<file path="src/rtl/noc_sync_fifo.sv">
// noc_sync_fifo: single-clock FIFO without bypass, sync active-high reset
module noc_sync_fifo #(
  parameter int WIDTH = 8,
  parameter int DEPTH = 4
) (
  input  logic                     clk,
  input  logic                     rst,
  input  logic                     push,
  input  logic                     pop,
  input  logic [WIDTH-1:0]         din,
  output logic [WIDTH-1:0]         dout,
  output logic                     full,
  output logic                     empty,
  output logic [$clog2(DEPTH):0]   count
);
  localparam int AW = $clog2(DEPTH);
  localparam int CW = AW + 1;
  logic [WIDTH-1:0] r_mem [DEPTH];
  logic [AW-1:0] r_wp, r_rp;
  assign dout = r_mem[r_rp];
  assign full = count == CW'(DEPTH);
  assign empty = count == '0;
  // storage array, written on push only
  always_ff @(posedge clk)
    if (push) r_mem[r_wp] <= din;
  // pointers wrap naturally at the power-of-two depth
  always_ff @(posedge clk)
    if (rst) begin
      r_wp <= '0;
      r_rp <= '0;
      count <= '0;
    end else begin
      r_wp <= r_wp + AW'(push);
      r_rp <= r_rp + AW'(pop);
      count <= count + CW'(push) - CW'(pop);
    end
endmodule

</file>
<file path="config.mk">
export PLATFORM = ihp-sg13g2
export DESIGN_NAME = noc_sync_fifo
export DESIGN_NICKNAME = d
export VERILOG_FILES = /design/src/rtl/noc_sync_fifo.sv
export SDC_FILE = /design/constraint.sdc
export NUM_CORES = 1
export LEC_CHECK = 0
export BUFFER_PORTS_ARGS = -buffer_cell sg13g2_buf_2
export CORE_ASPECT_RATIO = 0.9
export CORE_UTILIZATION = 40
export DETAILED_ROUTE_END_ITERATION = 8
export GPL_TIMING_DRIVEN = 0
export SYNTH_ARGS = -nofsm -noshare
export SYNTH_HDL_FRONTEND = slang
export SYNTH_SLANG_ARGS = --single-unit
</file>
<file path="constraint.sdc">
create_clock -name clk -period 2.35 [get_ports clk]
set_input_delay 0.3525 -clock clk [delete_from_list [all_inputs] [get_ports clk]]
set_output_delay 0.3525 -clock clk [all_outputs]
set_load 0.01 [all_outputs]
</file>
==> results of run 1 <==
critical path: cells and delay by family (launching register included):
family	cells	cell delay, ps
buffers and inverters	3	520
multiplexers	1	320
flip-flops	1	170
cells in the mapped netlist:
cell | number | area, µm²
dfrbpq_1 | 39 | 1910
mux2_1 | 35 | 635
nor2_1 | 9 | 65.3
mux4_1 | 8 | 305
buf_1 | 4 | 29.0
nor2b_1 | 4 | 36.3
xnor2_1 | 3 | 43.5
xor2_1 | 3 | 43.5
and2_1 | 2 | 18.1
nand2_1 | 2 | 14.5
a22oi_1 | 1 | 10.8
buf_16 | 1 | 45.4
buf_2 | 1 | 9.07
inv_8 | 1 | 18.1
nand3_1 | 1 | 9.07
nand3b_1 | 1 | 12.7
nor2_2 | 1 | 10.9
nor3_1 | 1 | 9.07
nor3_2 | 1 | 16.3
tiehi | 1 | 7.26
power groups by stage:
stage          combinational, mW  sequential (mW)  clock (mW)
4_1_cts                    0.290             1.21       0.298
5_1_grt                    0.311             1.23       0.321
6_report                   0.284             1.21       0.288
3_3_place_gp               0.278             1.21           0
3_5_place_dp               0.287             1.22           0
2_1_floorplan              0.208             1.20           0
registers in the layout, summed over array words and instances, names as in the netlist:
| register | flops |
|---|---|
| count | 3 |
| r_mem | 32 |
| r_wp | 2 |
| r_rp | 2 |
cells by family (layout without fill, tap and decap cells):
family / Yosys count / after routing
flip-flops: 39 / 39
buffers and inverters: 7 / 43
other: 1 / 39
XOR/XNOR: 6 / 6
multiplexers: 43 / 43
AND/OR/NAND/NOR: 22 / 22
AO/OA/AOI/OAI: 1 / 1
how the worst min path moves through the flow:
stage           startpoint          end
4_1_cts                rst      r_wp[1]
3_3_place_gp   r_mem[1][5]  r_mem[1][5]
3_5_place_dp   r_mem[0][3]  r_mem[0][3]
2_1_floorplan  r_mem[1][0]  r_mem[1][0]
6_report               rst      r_wp[1]
5_1_grt                rst      r_wp[1]
layer usage:
metal | vias to the layer above | wire length (µm) | global-route usage
Metal1 | 575 | - | -
Metal2 | 468 | 2810 | 0.122
Metal3 | 4 | 2190 | 0.0784
Metal4 | 0 | 11 | 0
Metal5 | - | 0 | 0
area by class of cell:
| type | count | area (µm²) | share of cell area |
|---|---|---|---|
| Sequential cell | 39 | 1910 | 0.491 |
| Multi-Input combinational cell | 72 | 1230 | 0.316 |
| Tie cell | 39 | 283 | 0.0728 |
| Timing Repair Buffer | 26 | 229 | 0.0588 |
| Clock buffer | 9 | 131 | 0.0336 |
| Buffer | 6 | 83.5 | 0.0215 |
| Inverter | 1 | 18.1 | 0.00466 |
| Clock inverter | 1 | 5.44 | 0.00140 |
through the flow:
stage	std cells	hold slack, ps	util	setup WS (ps)
3_5_place_dp	183	311	0.477	896
6_report	193	259	0.495	758
5_1_grt	193	245	0.495	659
4_1_cts	193	254	0.495	723
2_1_floorplan	157	299	-	1340
3_3_place_gp	179	308	0.474	1160
==> results_tabular.tex, run 1 <==
\begin{tabular}{lr}
\hline
Metric & Value \\
\hline
\multicolumn{2}{l}{\textbf{Timing}} \\
\quad Setup skew after layout & 4.77 ps \\
\quad Worst relative slew slack & 0.820 \\
\quad Pins over their fanout limit & 0 \\
\quad Final period utilization & 0.677 \\
\quad Final setup TNS & 0 ps \\
\quad RSZ-0062 raised after global routing & false \\
\quad Final Slew Violations & 0 \\
\quad Upper clock frequency limit & 628 MHz \\
\quad Worst slew pin tran & 451 ps \\
\quad Setup Viol. Count Final & 0 \\
\quad Final worst path period need & 1590 ps \\
\quad Final hold vios & 0 \\
\multicolumn{2}{l}{\textbf{Global routing}} \\
\quad Global routing usage summed across all routing layers & 0.0485 \\
\quad Number of antenna violations at the first check in global routing & 0 \\
\quad Gr ovfl total & 0 \\
\quad Via count of the first global-routing pass & 1172 \\
\quad Maximum number of pins on one net before global-route repair & 9 \\
\quad Wire length of the first global-routing pass & 7.91 mm \\
\multicolumn{2}{l}{\textbf{Place}} \\
\quad Port Buf Inserts & 22 \\
\quad Placed Instance Area & 3750 µm² \\
\quad HPWL after detailed placement & 3.70 mm \\
\quad Placer's final routability congestion estimate & 0.500 \\
\multicolumn{2}{l}{\textbf{Synth}} \\
\quad Mux cell area share after synthesis & 0.289 \\
\quad Yosys cell types & 20 \\
\quad Compound-Gate Fraction of Synth Area & 0.00334 \\
\quad Parity-gate share of the synthesized area counting xor and xnor cells & 0.0268 \\
\quad Post-Synthesis Mean Instance Area & 27.3 µm² \\
\quad Cell area after synthesis & 3250 µm² \\
\quad Post-synthesis instance total & 119 \\
\quad Synthesis warning total & 1 \\
\quad Seq cells post-synth & 39 \\
\quad Combinational family with the most area after synthesis & multiplexers \\
\quad Sequential share of the synthesized area & 0.588 \\
\quad Simple-gate portion of the synthesized area & 0.0592 \\
\multicolumn{2}{l}{\textbf{Clocking}} \\
\quad TritonCTS Buffers & 9 \\
\quad Clock Tree Buf Depth & 2 \\
\quad Reg clk slew, reported paths & 40 ps \\
\quad Number of buffers inserted to repair setup after CTS & 0 \\
\quad H-Tree Depth & 3 \\
\quad Number of sinks on the clock net & 39 \\
\quad Number of resized instances in the post-cts repair step & 0 \\
\quad Total of hold buffers inserted after clock tree synthesis & 0 \\
\quad Clock tree from TritonCTS & built \\
\quad Clock Latency Late Sink & 230 ps \\
\quad Root buffer cell & buf\_4 \\
\multicolumn{2}{l}{\textbf{Drt}} \\
\quad Post-route ant nets & 0 \\
\quad Number of DRC markers after the initial detailed-route iteration & 28 \\
\quad Routed wire per std cell & 25.9 µm \\
\quad Routed via count & 1047 \\
\quad Number of iterations in the first detailed-routing pass & 4 \\
\quad Final routed DRC violation total & 0 \\
\quad Total Wirelength & 5.01 mm \\
\quad Avg Vias per Cell & 5.42 \\
\multicolumn{2}{l}{\textbf{Pwr}} \\
\quad Part of the power in combinational logic & 0.159 \\
\quad Peak supply drop & 3540 µV \\
\quad Cell Int Power & 1.47 mW \\
\quad Switching part of the total power & 0.175 \\
\quad Psw & 311 µW \\
\quad Register share of total power & 0.679 \\
\quad Static leakage & 269 nW \\
\quad Power per cell area & 458 nW/µm² \\
\quad Total Power Consumption & 1.78 mW \\
\quad Portion of total power attributed to the clock network & 0.162 \\
\multicolumn{2}{l}{\textbf{Worst setup path}} \\
\quad Largest fanout of any net on the critical path & 8 \\
\quad Critical path's most frequent cell & buf\_2 \\
\quad Setup slack on the worst flop-to-flop path & 1300 ps \\
\quad Endpoint arrival time on the critical path & 1240 ps \\
\quad Reg-to-reg endpoint & r\_rp[1] \\
\quad Critical Path, Cell by Cell & buf\_2 > buf\_1 > mux4\_1 > buf\_2 \\
\quad Sort of element at the end of the critical path & output pin \\
\quad Class of the most critical setup path & register to output pin \\
\quad Required time of the critical path & 2000 ps \\
\quad Critical Path Source Type & register \\
\quad Slowest Stage Delay on Critical Path & 330 ps \\
\quad Slowest cell on crit path & buf\_1 \\
\quad Beginning of the worst register-to-register path & r\_rp[0] \\
\quad Termination of the worst setup path & dout[3] \\
\quad FF-to-FF path depth & 5 \\
\quad Critical path startpoint & r\_rp[0] \\
\multicolumn{2}{l}{\textbf{Layout}} \\
\quad Fraction of layout instances using a drive strength above 1 & 0.187 \\
\quad Total non-filler cell area in the finished layout & 3890 µm² \\
\quad Number of nets in the finished design & 206 \\
\quad Diodes inserted & 0 \\
\quad Commonest cells after routing, fill and taps aside & dfrbpq\_1 (39), tiehi (39), mux2\_1 (35), buf\_2 (23) \\
\quad Number of filler instances in the final layout & 445 \\
\quad Area growth, synth to finish & 19.7\% \\
\multicolumn{2}{l}{\textbf{Floorplan}} \\
\quad Well-tap cell count & 0 \\
\quad Core area & 7860 µm² \\
\quad Initial cell density of the core & 0.413 \\
\quad Total number of placement rows & 22 \\
\quad Die width & 130 µm \\
\quad Height of the chip & 121 µm \\
\quad Die footprint & 15700 µm² \\
\quad Io pins & 25 \\
\multicolumn{2}{l}{\textbf{Min path}} \\
\quad Worst hold stages & 2 \\
\quad Path type of the worst min-delay path & primary input to register \\
\multicolumn{2}{l}{\textbf{Status}} \\
\quad Result of the run & completed \\
\multicolumn{2}{l}{\textbf{Flow run}} \\
\quad Max\_cap viols & 0 \\
\hline
\end{tabular}
(Power assumes the default switching activity.)
==> run 2, diff against run 1 <==
--- a/config.mk
+++ b/config.mk
@@ -5,6 +5,7 @@
 export SDC_FILE = /design/constraint.sdc
 export NUM_CORES = 1
 export LEC_CHECK = 0
+export ABC_AREA = 1
 export BUFFER_PORTS_ARGS = -buffer_cell sg13g2_buf_2
 export CORE_ASPECT_RATIO = 0.9
 export CORE_UTILIZATION = 40
==> constraint.sdc (replaced) <==
create_clock -name clk -period 1.6 [get_ports clk]
set_input_delay 0.24 -clock clk [delete_from_list [all_inputs] [get_ports clk]]
set_output_delay 0.24 -clock clk [all_outputs]
set_load 0.01 [all_outputs]
==> run 2 against run 1 <==
  * Combinational power grew 28%
  * Core utilization grew 1.3 points
  * Count of clock-buffer cells in the layout is the same
  * Clock power grew 47%
  * Register-to-register slack lost 790 ps
  * Die area grew 1.8%
  * Critical path type unchanged
  * Largest cell class unchanged
  * Highest routed layer unchanged
==> results_tabular.tex, run 2 <==
\begin{tabular}{lr}
\hline
Metric & Value \\
\hline
\multicolumn{2}{l}{\textbf{Status}} \\
\quad Result of the run & completed (unchanged) \\
\multicolumn{2}{l}{\textbf{Synth}} \\
\quad Cell area after synthesis & 3330 µm² (was 3250 µm²) \\
\quad Seq cells post-synth & 39 (unchanged) \\
\quad Synthesis warning total & 1 (unchanged) \\
\quad Yosys cell types & 23 (was 20) \\
\quad Sequential share of the synthesized area & 0.574 (was 0.588) \\
\quad Share of the synthesized area in the top cell type & 0.574 (was 0.588) \\
\quad Top area cells in the synthesized netlist & dfrbpq\_1 (57\%), nand2\_1 (9.8\%), o21ai\_1 (7.4\%) (was dfrbpq\_1 (59\%), mux2\_1 (20\%), mux4\_1 (9.4\%)) \\
\quad Synth area leader & dfrbpq\_1 (unchanged) \\
\quad Post-Synthesis Mean Instance Area & 16.5 µm² (was 27.3 µm²) \\
\quad Most frequent cells after synthesis & nand2\_1 (45), dfrbpq\_1 (39), o21ai\_1 (27) (was dfrbpq\_1 (39), mux2\_1 (35), nor2\_1 (9)) \\
\quad Post-synthesis instance total & 202 (was 119) \\
\quad Cell with the most instances after synthesis & nand2\_1 (was dfrbpq\_1) \\
\quad Ys flop type & dfrbpq\_1 (unchanged) \\
\multicolumn{2}{l}{\textbf{Drt}} \\
\quad Routed wire per std cell & 22.3 µm (was 25.9 µm) \\
\quad Number of DRC markers after the initial detailed-route iteration & 74 (was 28) \\
\quad Routed via count & 1502 (was 1047) \\
\quad Avg Vias per Cell & 5.31 (was 5.42) \\
\quad Final routed DRC violation total & 0 (unchanged) \\
\quad Number of iterations in the first detailed-routing pass & 4 (unchanged) \\
\quad Total Wirelength & 6.32 mm (was 5.01 mm) \\
\quad Post-route ant nets & 0 (unchanged) \\
\multicolumn{2}{l}{\textbf{Layout}} \\
\quad Core occupancy in the finished layout & 0.508 (was 0.495) \\
\quad Regs by FF count & r\_mem: 32 flops, count: 3 flops (unchanged) \\
\quad Largest register FFs & 32 (unchanged) \\
\quad Most common cell after layout, fill and taps aside & nand2\_1 \\
\quad Number of nets in the finished design & 296 (was 206) \\
\quad Commonest cells after routing, fill and taps aside & nand2\_1 (45), dfrbpq\_1 (39), tiehi (39), buf\_2 (29), o21ai\_1 (27) (was dfrbpq\_1 (39), tiehi (39), mux2\_1 (35), buf\_2 (23)) \\
\quad Largest Register & r\_mem (unchanged) \\
\quad Area growth, synth to finish & 21.2\% (was 19.7\%) \\
\quad Fraction of layout instances using a drive strength above 1 & 0.212 (was 0.187) \\
\quad Diodes inserted & 0 (unchanged) \\
\quad Final non-filler cell total & 283 (was 193) \\
\multicolumn{2}{l}{\textbf{Timing}} \\
\quad Setup skew after layout & 4.96 ps (was 4.77 ps) \\
\quad Final hold vios & 0 (unchanged) \\
\quad Final period utilization & 0.885 \\
\quad Final Slew Violations & 0 (unchanged) \\
\quad Final setup TNS & 0 ps (unchanged) \\
\quad RSZ-0062 raised after global routing & false (unchanged) \\
\quad Setup Viol. Count Final & 0 (unchanged) \\
\quad Pins over their fanout limit & 0 (unchanged) \\
\quad Worst relative slew slack & 0.905 (was 0.820) \\
\quad Final worst path period need & 1420 ps \\
\quad Worst slew pin tran & 238 ps (was 451 ps) \\
\quad Upper clock frequency limit & 706 MHz \\
\multicolumn{2}{l}{\textbf{Global routing}} \\
\quad Maximum number of pins on one net before global-route repair & 9 (unchanged) \\
\quad Wire length of the first global-routing pass & 10.2 mm (was 7.91 mm) \\
\quad Global routing usage summed across all routing layers & 0.0609 (was 0.0485) \\
\quad Number of antenna violations at the first check in global routing & 0 (unchanged) \\
\quad Gr ovfl total & 0 (unchanged) \\
\quad Via count of the first global-routing pass & 1595 (was 1172) \\
\multicolumn{2}{l}{\textbf{Place}} \\
\quad Port Buf Inserts & 24 (was 22) \\
\quad Placer's final routability congestion estimate & 0.475 (was 0.500) \\
\quad Cell count after placement & 273 (was 183) \\
\quad HPWL after detailed placement & 4.64 mm (was 3.70 mm) \\
\multicolumn{2}{l}{\textbf{Worst setup path}} \\
\quad Sort of element at the end of the critical path & output pin (unchanged) \\
\quad Class of the most critical setup path & register to output pin (unchanged) \\
\quad FF-to-FF path depth & 6 (was 5) \\
\quad Required time of the critical path & 1360 ps (was 2000 ps) \\
\quad Critical Path Source Type & register (unchanged) \\
\quad Largest fanout of any net on the critical path & 8 (unchanged) \\
\quad Endpoint arrival time on the critical path & 1180 ps (was 1240 ps) \\
\multicolumn{2}{l}{\textbf{Pwr}} \\
\quad Static leakage & 259 nW (was 269 nW) \\
\quad Peak supply drop & 5480 µV (was 3540 µV) \\
\quad Total Power Consumption & 2.47 mW (was 1.78 mW) \\
\quad Power per cell area & 613 nW/µm² (was 458 nW/µm²) \\
\multicolumn{2}{l}{\textbf{Clocking}} \\
\quad Clock Tree Buf Depth & 2 (unchanged) \\
\quad H-Tree Depth & 3 (unchanged) \\
\quad Number of sinks on the clock net & 39 (unchanged) \\
\quad Clock Latency Late Sink & 230 ps (about the same) \\
\quad Reg clk slew, reported paths & 40 ps (about the same) \\
\quad TritonCTS Buffers & 9 (unchanged) \\
\quad Clock tree from TritonCTS & built (unchanged) \\
\quad Root buffer cell & buf\_4 (unchanged) \\
\quad Total of hold buffers inserted after clock tree synthesis & 0 (unchanged) \\
\multicolumn{2}{l}{\textbf{Floorplan}} \\
\quad Initial cell density of the core & 0.419 (was 0.413) \\
\quad Total number of placement rows & 22 (unchanged) \\
\quad Height of the chip & 122 µm (was 121 µm) \\
\quad Io pins & 25 (unchanged) \\
\quad Die width & 131 µm (was 130 µm) \\
\quad Core area & 7940 µm² (was 7860 µm²) \\
\quad Well-tap cell count & 0 (unchanged) \\
\quad Die footprint & 15900 µm² (was 15700 µm²) \\
\multicolumn{2}{l}{\textbf{Min path}} \\
\quad Worst hold stages & 2 (unchanged) \\
\quad Path type of the worst min-delay path & primary input to register (unchanged) \\
\multicolumn{2}{l}{\textbf{Flow run}} \\
\quad Max\_cap viols & 0 (unchanged) \\
\hline
\end{tabular}
-- run 2: cell count changes in the layout (fill, tap and decap cells not counted), moves of 4 or more --
cell / previous run / this run
mux4_1: 8 / 0
inv_1: 1 / 12
buf_2: 23 / 29
nand2_2: 0 / 6
mux2_1: 35 / 0
o21ai_1: 0 / 27
a22oi_1: 1 / 8
nand2_1: 2 / 45
inv_2: 0 / 5
a21oi_1: 0 / 25
buf_4: 9 / 13
-- run 2: logic make-up (layout without fill, tap and decap cells) --
kind of cell | count (synthesis) | in the layout | synth area share
flops | 39 | 39 | 0.574
buf+inv | 25 | 68 | 0.0627
simple gates | 73 | 73 | 0.176
xor+xnor | 3 | 3 | 0.0131
compound gates | 61 | 61 | 0.172
other cells | 1 | 39 | 0.00218
-- run 2: final cells by class --
type / count / area [µm²]
Buffer: 8 / 102
Clock buffer: 9 / 131
Clock inverter: 1 / 5.44
Fill cell: 481 / 3910
Inverter: 17 / 107
Multi-Input combinational cell: 137 / 1200
Sequential cell: 39 / 1910
Tie cell: 39 / 283
Timing Repair Buffer: 33 / 294
-- run 2: timing repair --
action | in CTS | in global routing
gates resized for setup | 1 | 3
hold endpoints to repair | 0 | 0
setup buffers | 0 | 0
endpoints found under the setup margin | 6 | 6
-- run 2: final timing paths --
check              start          end  slack (ps)
max              r_rp[0]      dout[2]         180
min                  rst     count[0]         160
max reg2reg      r_wp[0]  r_mem[3][6]         510
min reg2reg  r_mem[1][3]  r_mem[1][3]         290
-- run 2: worst max-delay path: stages, from the launching register on --
cell	delay, ps
dfrbpq_1	190
buf_2	100
buf_2	140
buf_2	120
buf_4	120
a21oi_1	70
a22oi_1	100
buf_2	110
-- run 2: metrics by stage --
| stage | area, µm² | hold WS [ps] | setup slack, ps |
|---|---|---|---|
| 5_1_grt | 4040 | 135 | 32.2 |
| 3_3_place_gp | 3820 | 279 | 529 |
| 2_1_floorplan | 3610 | 268 | 769 |
| 4_1_cts | 4030 | 145 | 37.0 |
| 3_5_place_dp | 3890 | 282 | 211 |
| 6_report | 4040 | 156 | 183 |
-- run 2: metal layers --
layer	wire length (µm)	share of wire	global-route usage
Metal2	3340	0.53	0.155
Metal3	2770	0.44	0.0960
Metal4	212	0.034	0.00156
Metal5	0	0	0
-- run 2: report_power, final --
group	internal [mW]	switching (mW)
sequential	1.61	0.0778
combinational	0.161	0.203
clock	0.208	0.216
==> run 3, diff against run 2 <==
--- a/config.mk
+++ b/config.mk
@@ -8,6 +8,7 @@
 export ABC_AREA = 1
 export BUFFER_PORTS_ARGS = -buffer_cell sg13g2_buf_2
 export CORE_ASPECT_RATIO = 0.9
+export CORE_MARGIN = 20
 export CORE_UTILIZATION = 40
 export DETAILED_ROUTE_END_ITERATION = 8
 export GPL_TIMING_DRIVEN = 0
==> run 3 against run 2 <==
  * Sequential cell count unchanged
  * Combinational power about the same
  * Setup slack got worse by 47 ps
  * Via count about the same
==> results_tabular.tex, run 3 (synthesized netlist as in run 2, its figures left out) <==
\begin{tabular}{lr}
\hline
Metric & Value \\
\hline
\multicolumn{2}{l}{\textbf{Worst setup path}} \\
\quad Endpoint arrival time on the critical path & 1220 ps (was 1180 ps) \\
\quad Critical Path Source Type & register (unchanged) \\
\quad Sort of element at the end of the critical path & output pin (unchanged) \\
\quad Largest fanout of any net on the critical path & 8 (unchanged) \\
\quad FF-to-FF path depth & 5 (was 6) \\
\quad Required time of the critical path & 1360 ps (about the same) \\
\quad Class of the most critical setup path & register to output pin (unchanged) \\
\quad Reg-to-reg endpoint & r\_mem[3][3] (was r\_mem[3][6]) \\
\quad Beginning of the worst register-to-register path & r\_wp[0] (unchanged) \\
\quad Setup slack on the worst flop-to-flop path & 510 ps (about the same) \\
\multicolumn{2}{l}{\textbf{Flow run}} \\
\quad Max\_cap viols & 0 (unchanged) \\
\multicolumn{2}{l}{\textbf{Layout}} \\
\quad Diodes inserted & 0 (unchanged) \\
\quad Area growth, synth to finish & 21.0\% (was 21.2\%) \\
\quad Largest register FFs & 32 (unchanged) \\
\quad Commonest cells after routing, fill and taps aside & nand2\_1 (45), dfrbpq\_1 (39), tiehi (39), buf\_2 (30), o21ai\_1 (27) (was nand2\_1 (45), dfrbpq\_1 (39), tiehi (39), buf\_2 (29), o21ai\_1 (27)) \\
\quad Number of filler instances in the final layout & 496 (was 481) \\
\quad Most common cell after layout, fill and taps aside & nand2\_1 (unchanged) \\
\quad Largest Register & r\_mem (unchanged) \\
\quad Number of nets in the finished design & 296 (unchanged) \\
\quad Regs by FF count & r\_mem: 32 flops, count: 3 flops (unchanged) \\
\quad Final non-filler cell total & 283 (unchanged) \\
\quad Fraction of layout instances using a drive strength above 1 & 0.212 (unchanged) \\
\multicolumn{2}{l}{\textbf{Clocking}} \\
\quad Total of hold buffers inserted after clock tree synthesis & 0 (unchanged) \\
\quad H-Tree Depth & 3 (unchanged) \\
\quad Root buffer cell & buf\_4 (unchanged) \\
\quad Reg clk slew, reported paths & 40 ps (about the same) \\
\quad Clock Tree Buf Depth & 2 (unchanged) \\
\quad TritonCTS Buffers & 9 (unchanged) \\
\quad Clock tree from TritonCTS & built (unchanged) \\
\quad Number of sinks on the clock net & 39 (unchanged) \\
\quad Clock Latency Late Sink & 220 ps (was 230 ps) \\
\multicolumn{2}{l}{\textbf{Place}} \\
\quad Port Buf Inserts & 24 (unchanged) \\
\quad HPWL after detailed placement & 4.69 mm (was 4.64 mm) \\
\quad Cell count after placement & 273 (unchanged) \\
\quad Setup WS pre-CTS & 205 ps (was 211 ps) \\
\quad Placer's final routability congestion estimate & 0.487 (was 0.475) \\
\multicolumn{2}{l}{\textbf{Drt}} \\
\quad Sum of routed wire segments on Metal2 & 3.35 mm (was 3.34 mm) \\
\quad Number of iterations in the first detailed-routing pass & 4 (unchanged) \\
\quad Top Layer Used & Metal4 (unchanged) \\
\quad Routed via count & 1503 (was 1502) \\
\quad Routed wire per std cell & 22.1 µm (was 22.3 µm) \\
\quad Number of DRC markers after the initial detailed-route iteration & 77 (was 74) \\
\quad Post-route ant nets & 0 (unchanged) \\
\quad Routed wire length on Metal3 & 2.84 mm (was 2.77 mm) \\
\quad Metal4 Wirelength & 61 µm (was 212 µm) \\
\quad Total Wirelength & 6.25 mm (was 6.32 mm) \\
\quad Avg Vias per Cell & 5.31 (about the same) \\
\quad Final routed DRC violation total & 0 (unchanged) \\
\multicolumn{2}{l}{\textbf{Timing}} \\
\quad Final setup TNS & 0 ps (unchanged) \\
\quad Worst relative slew slack & 0.902 (was 0.905) \\
\quad Worst hold slack & 164 ps (was 156 ps) \\
\quad Setup Viol. Count Final & 0 (unchanged) \\
\quad Setup ws final & 136 ps (was 183 ps) \\
\quad Final Slew Violations & 0 (unchanged) \\
\quad Final hold vios & 0 (unchanged) \\
\quad Pins over their fanout limit & 0 (unchanged) \\
\quad Worst slew pin tran & 246 ps (was 238 ps) \\
\quad Upper clock frequency limit & 683 MHz (was 706 MHz) \\
\quad Final worst path period need & 1460 ps (was 1420 ps) \\
\quad RSZ-0062 raised after global routing & false (unchanged) \\
\quad Setup skew after layout & 3.80 ps (was 4.96 ps) \\
\quad Final period utilization & 0.915 (was 0.885) \\
\multicolumn{2}{l}{\textbf{Pwr}} \\
\quad Power per cell area & 612 nW/µm² (was 613 nW/µm²) \\
\quad Switching part of the total power & 0.199 (was 0.201) \\
\quad Psw & 491 µW (was 497 µW) \\
\quad Part of the power in combinational logic & 0.148 (was 0.147) \\
\quad Peak supply drop & 6410 µV (was 5480 µV) \\
\quad Portion of total power attributed to the clock network & 0.170 (was 0.172) \\
\quad Static leakage & 258 nW (was 259 nW) \\
\quad Register share of total power & 0.682 (was 0.681) \\
\quad Cell Int Power & 1.98 mW (about the same) \\
\multicolumn{2}{l}{\textbf{Min path}} \\
\quad Worst hold stages & 2 (unchanged) \\
\quad Path type of the worst min-delay path & primary input to register (unchanged) \\
\quad Min-delay src & rst (unchanged) \\
\quad Worst hold endpoint & r\_wp[0] (was count[0]) \\
\multicolumn{2}{l}{\textbf{Floorplan}} \\
\quad Die width & 136 µm (was 131 µm) \\
\quad Well-tap cell count & 0 (unchanged) \\
\quad Initial cell density of the core & 0.417 (was 0.419) \\
\quad Io pins & 25 (unchanged) \\
\quad Total number of placement rows & 22 (unchanged) \\
\quad Die footprint & 17200 µm² (was 15900 µm²) \\
\quad Height of the chip & 127 µm (was 122 µm) \\
\quad Core area & 7980 µm² (was 7940 µm²) \\
\multicolumn{2}{l}{\textbf{Status}} \\
\quad Result of the run & completed (unchanged) \\
\multicolumn{2}{l}{\textbf{Global routing}} \\
\quad Gr ovfl total & 0 (unchanged) \\
\quad Number of antenna violations at the first check in global routing & 0 (unchanged) \\
\quad Wire length of the first global-routing pass & 9.99 mm (was 10.2 mm) \\
\quad Maximum number of pins on one net before global-route repair & 9 (unchanged) \\
\quad Global routing usage summed across all routing layers & 0.0547 (was 0.0609) \\
\quad Via count of the first global-routing pass & 1608 (was 1595) \\
\hline
\end{tabular}
## run 3: cell count changes in the layout (fill, tap and decap cells not counted)
cell and change:
buf_2 +1, buf_4 -1
## run 3: power by group through the flow
stage	Sequential, mW	Clock [mW]	Combinational (mW)
floorplan	1.68	0	0.239
global placement	1.69	0	0.348
detailed placement	1.70	0	0.365
CTS	1.68	0.431	0.368
global route	1.70	0.466	0.418
finish	1.68	0.419	0.365
## run 3: metal layers
layer | vias up | GRT usage
Metal1 | 823 | -
Metal2 | 665 | 0.135
Metal3 | 15 | 0.0884
Metal4 | 0 | 0
Metal5 | - | 0
## run 3: worst max path at each step
stage,end,from,slack (ps),cells past startpoint
floorplan,dout[0],r_rp[0],770,4
global placement,dout[4],r_rp[0],520,5
detailed placement,dout[4],r_rp[0],200,7
CTS,dout[4],r_rp[0],40,7
global route,dout[2],r_rp[0],10,7
finish,dout[4],r_rp[0],140,7
## run 3: cell type report
type                            count  area [µm²]  area share
Buffer                              8         102      0.0252
Timing Repair Buffer               33         288      0.0716
Inverter                           17         107      0.0266
Multi-Input combinational cell    137        1200       0.299
Clock buffer                        9         131      0.0324
Tie cell                           39         283      0.0702
Clock inverter                      1        5.44     0.00135
Sequential cell                    39        1910       0.474
## run 3: critical path, stage by stage, from the launching register on
cell and delay, ps:
dfrbpq_1 200, buf_2 100, buf_2 140, buf_2 120
buf_2 140, a21oi_1 80, a22oi_1 100, buf_2 110
## run 3: repair_timing
action / in CTS / in global routing
setup buffers: 0 / 0
resized for setup: 1 / 2
endpoints found under the setup margin: 6 / 6
## run 3: metrics by stage
stage               utilization  total power, mW  cell area [µm²]
CTS                       0.504             2.48             4030
finish                    0.505             2.47             4030
global route              0.505             2.58             4030
global placement          0.479             2.04             3820
floorplan                     -             1.92             3610
detailed placement        0.487             2.06             3890
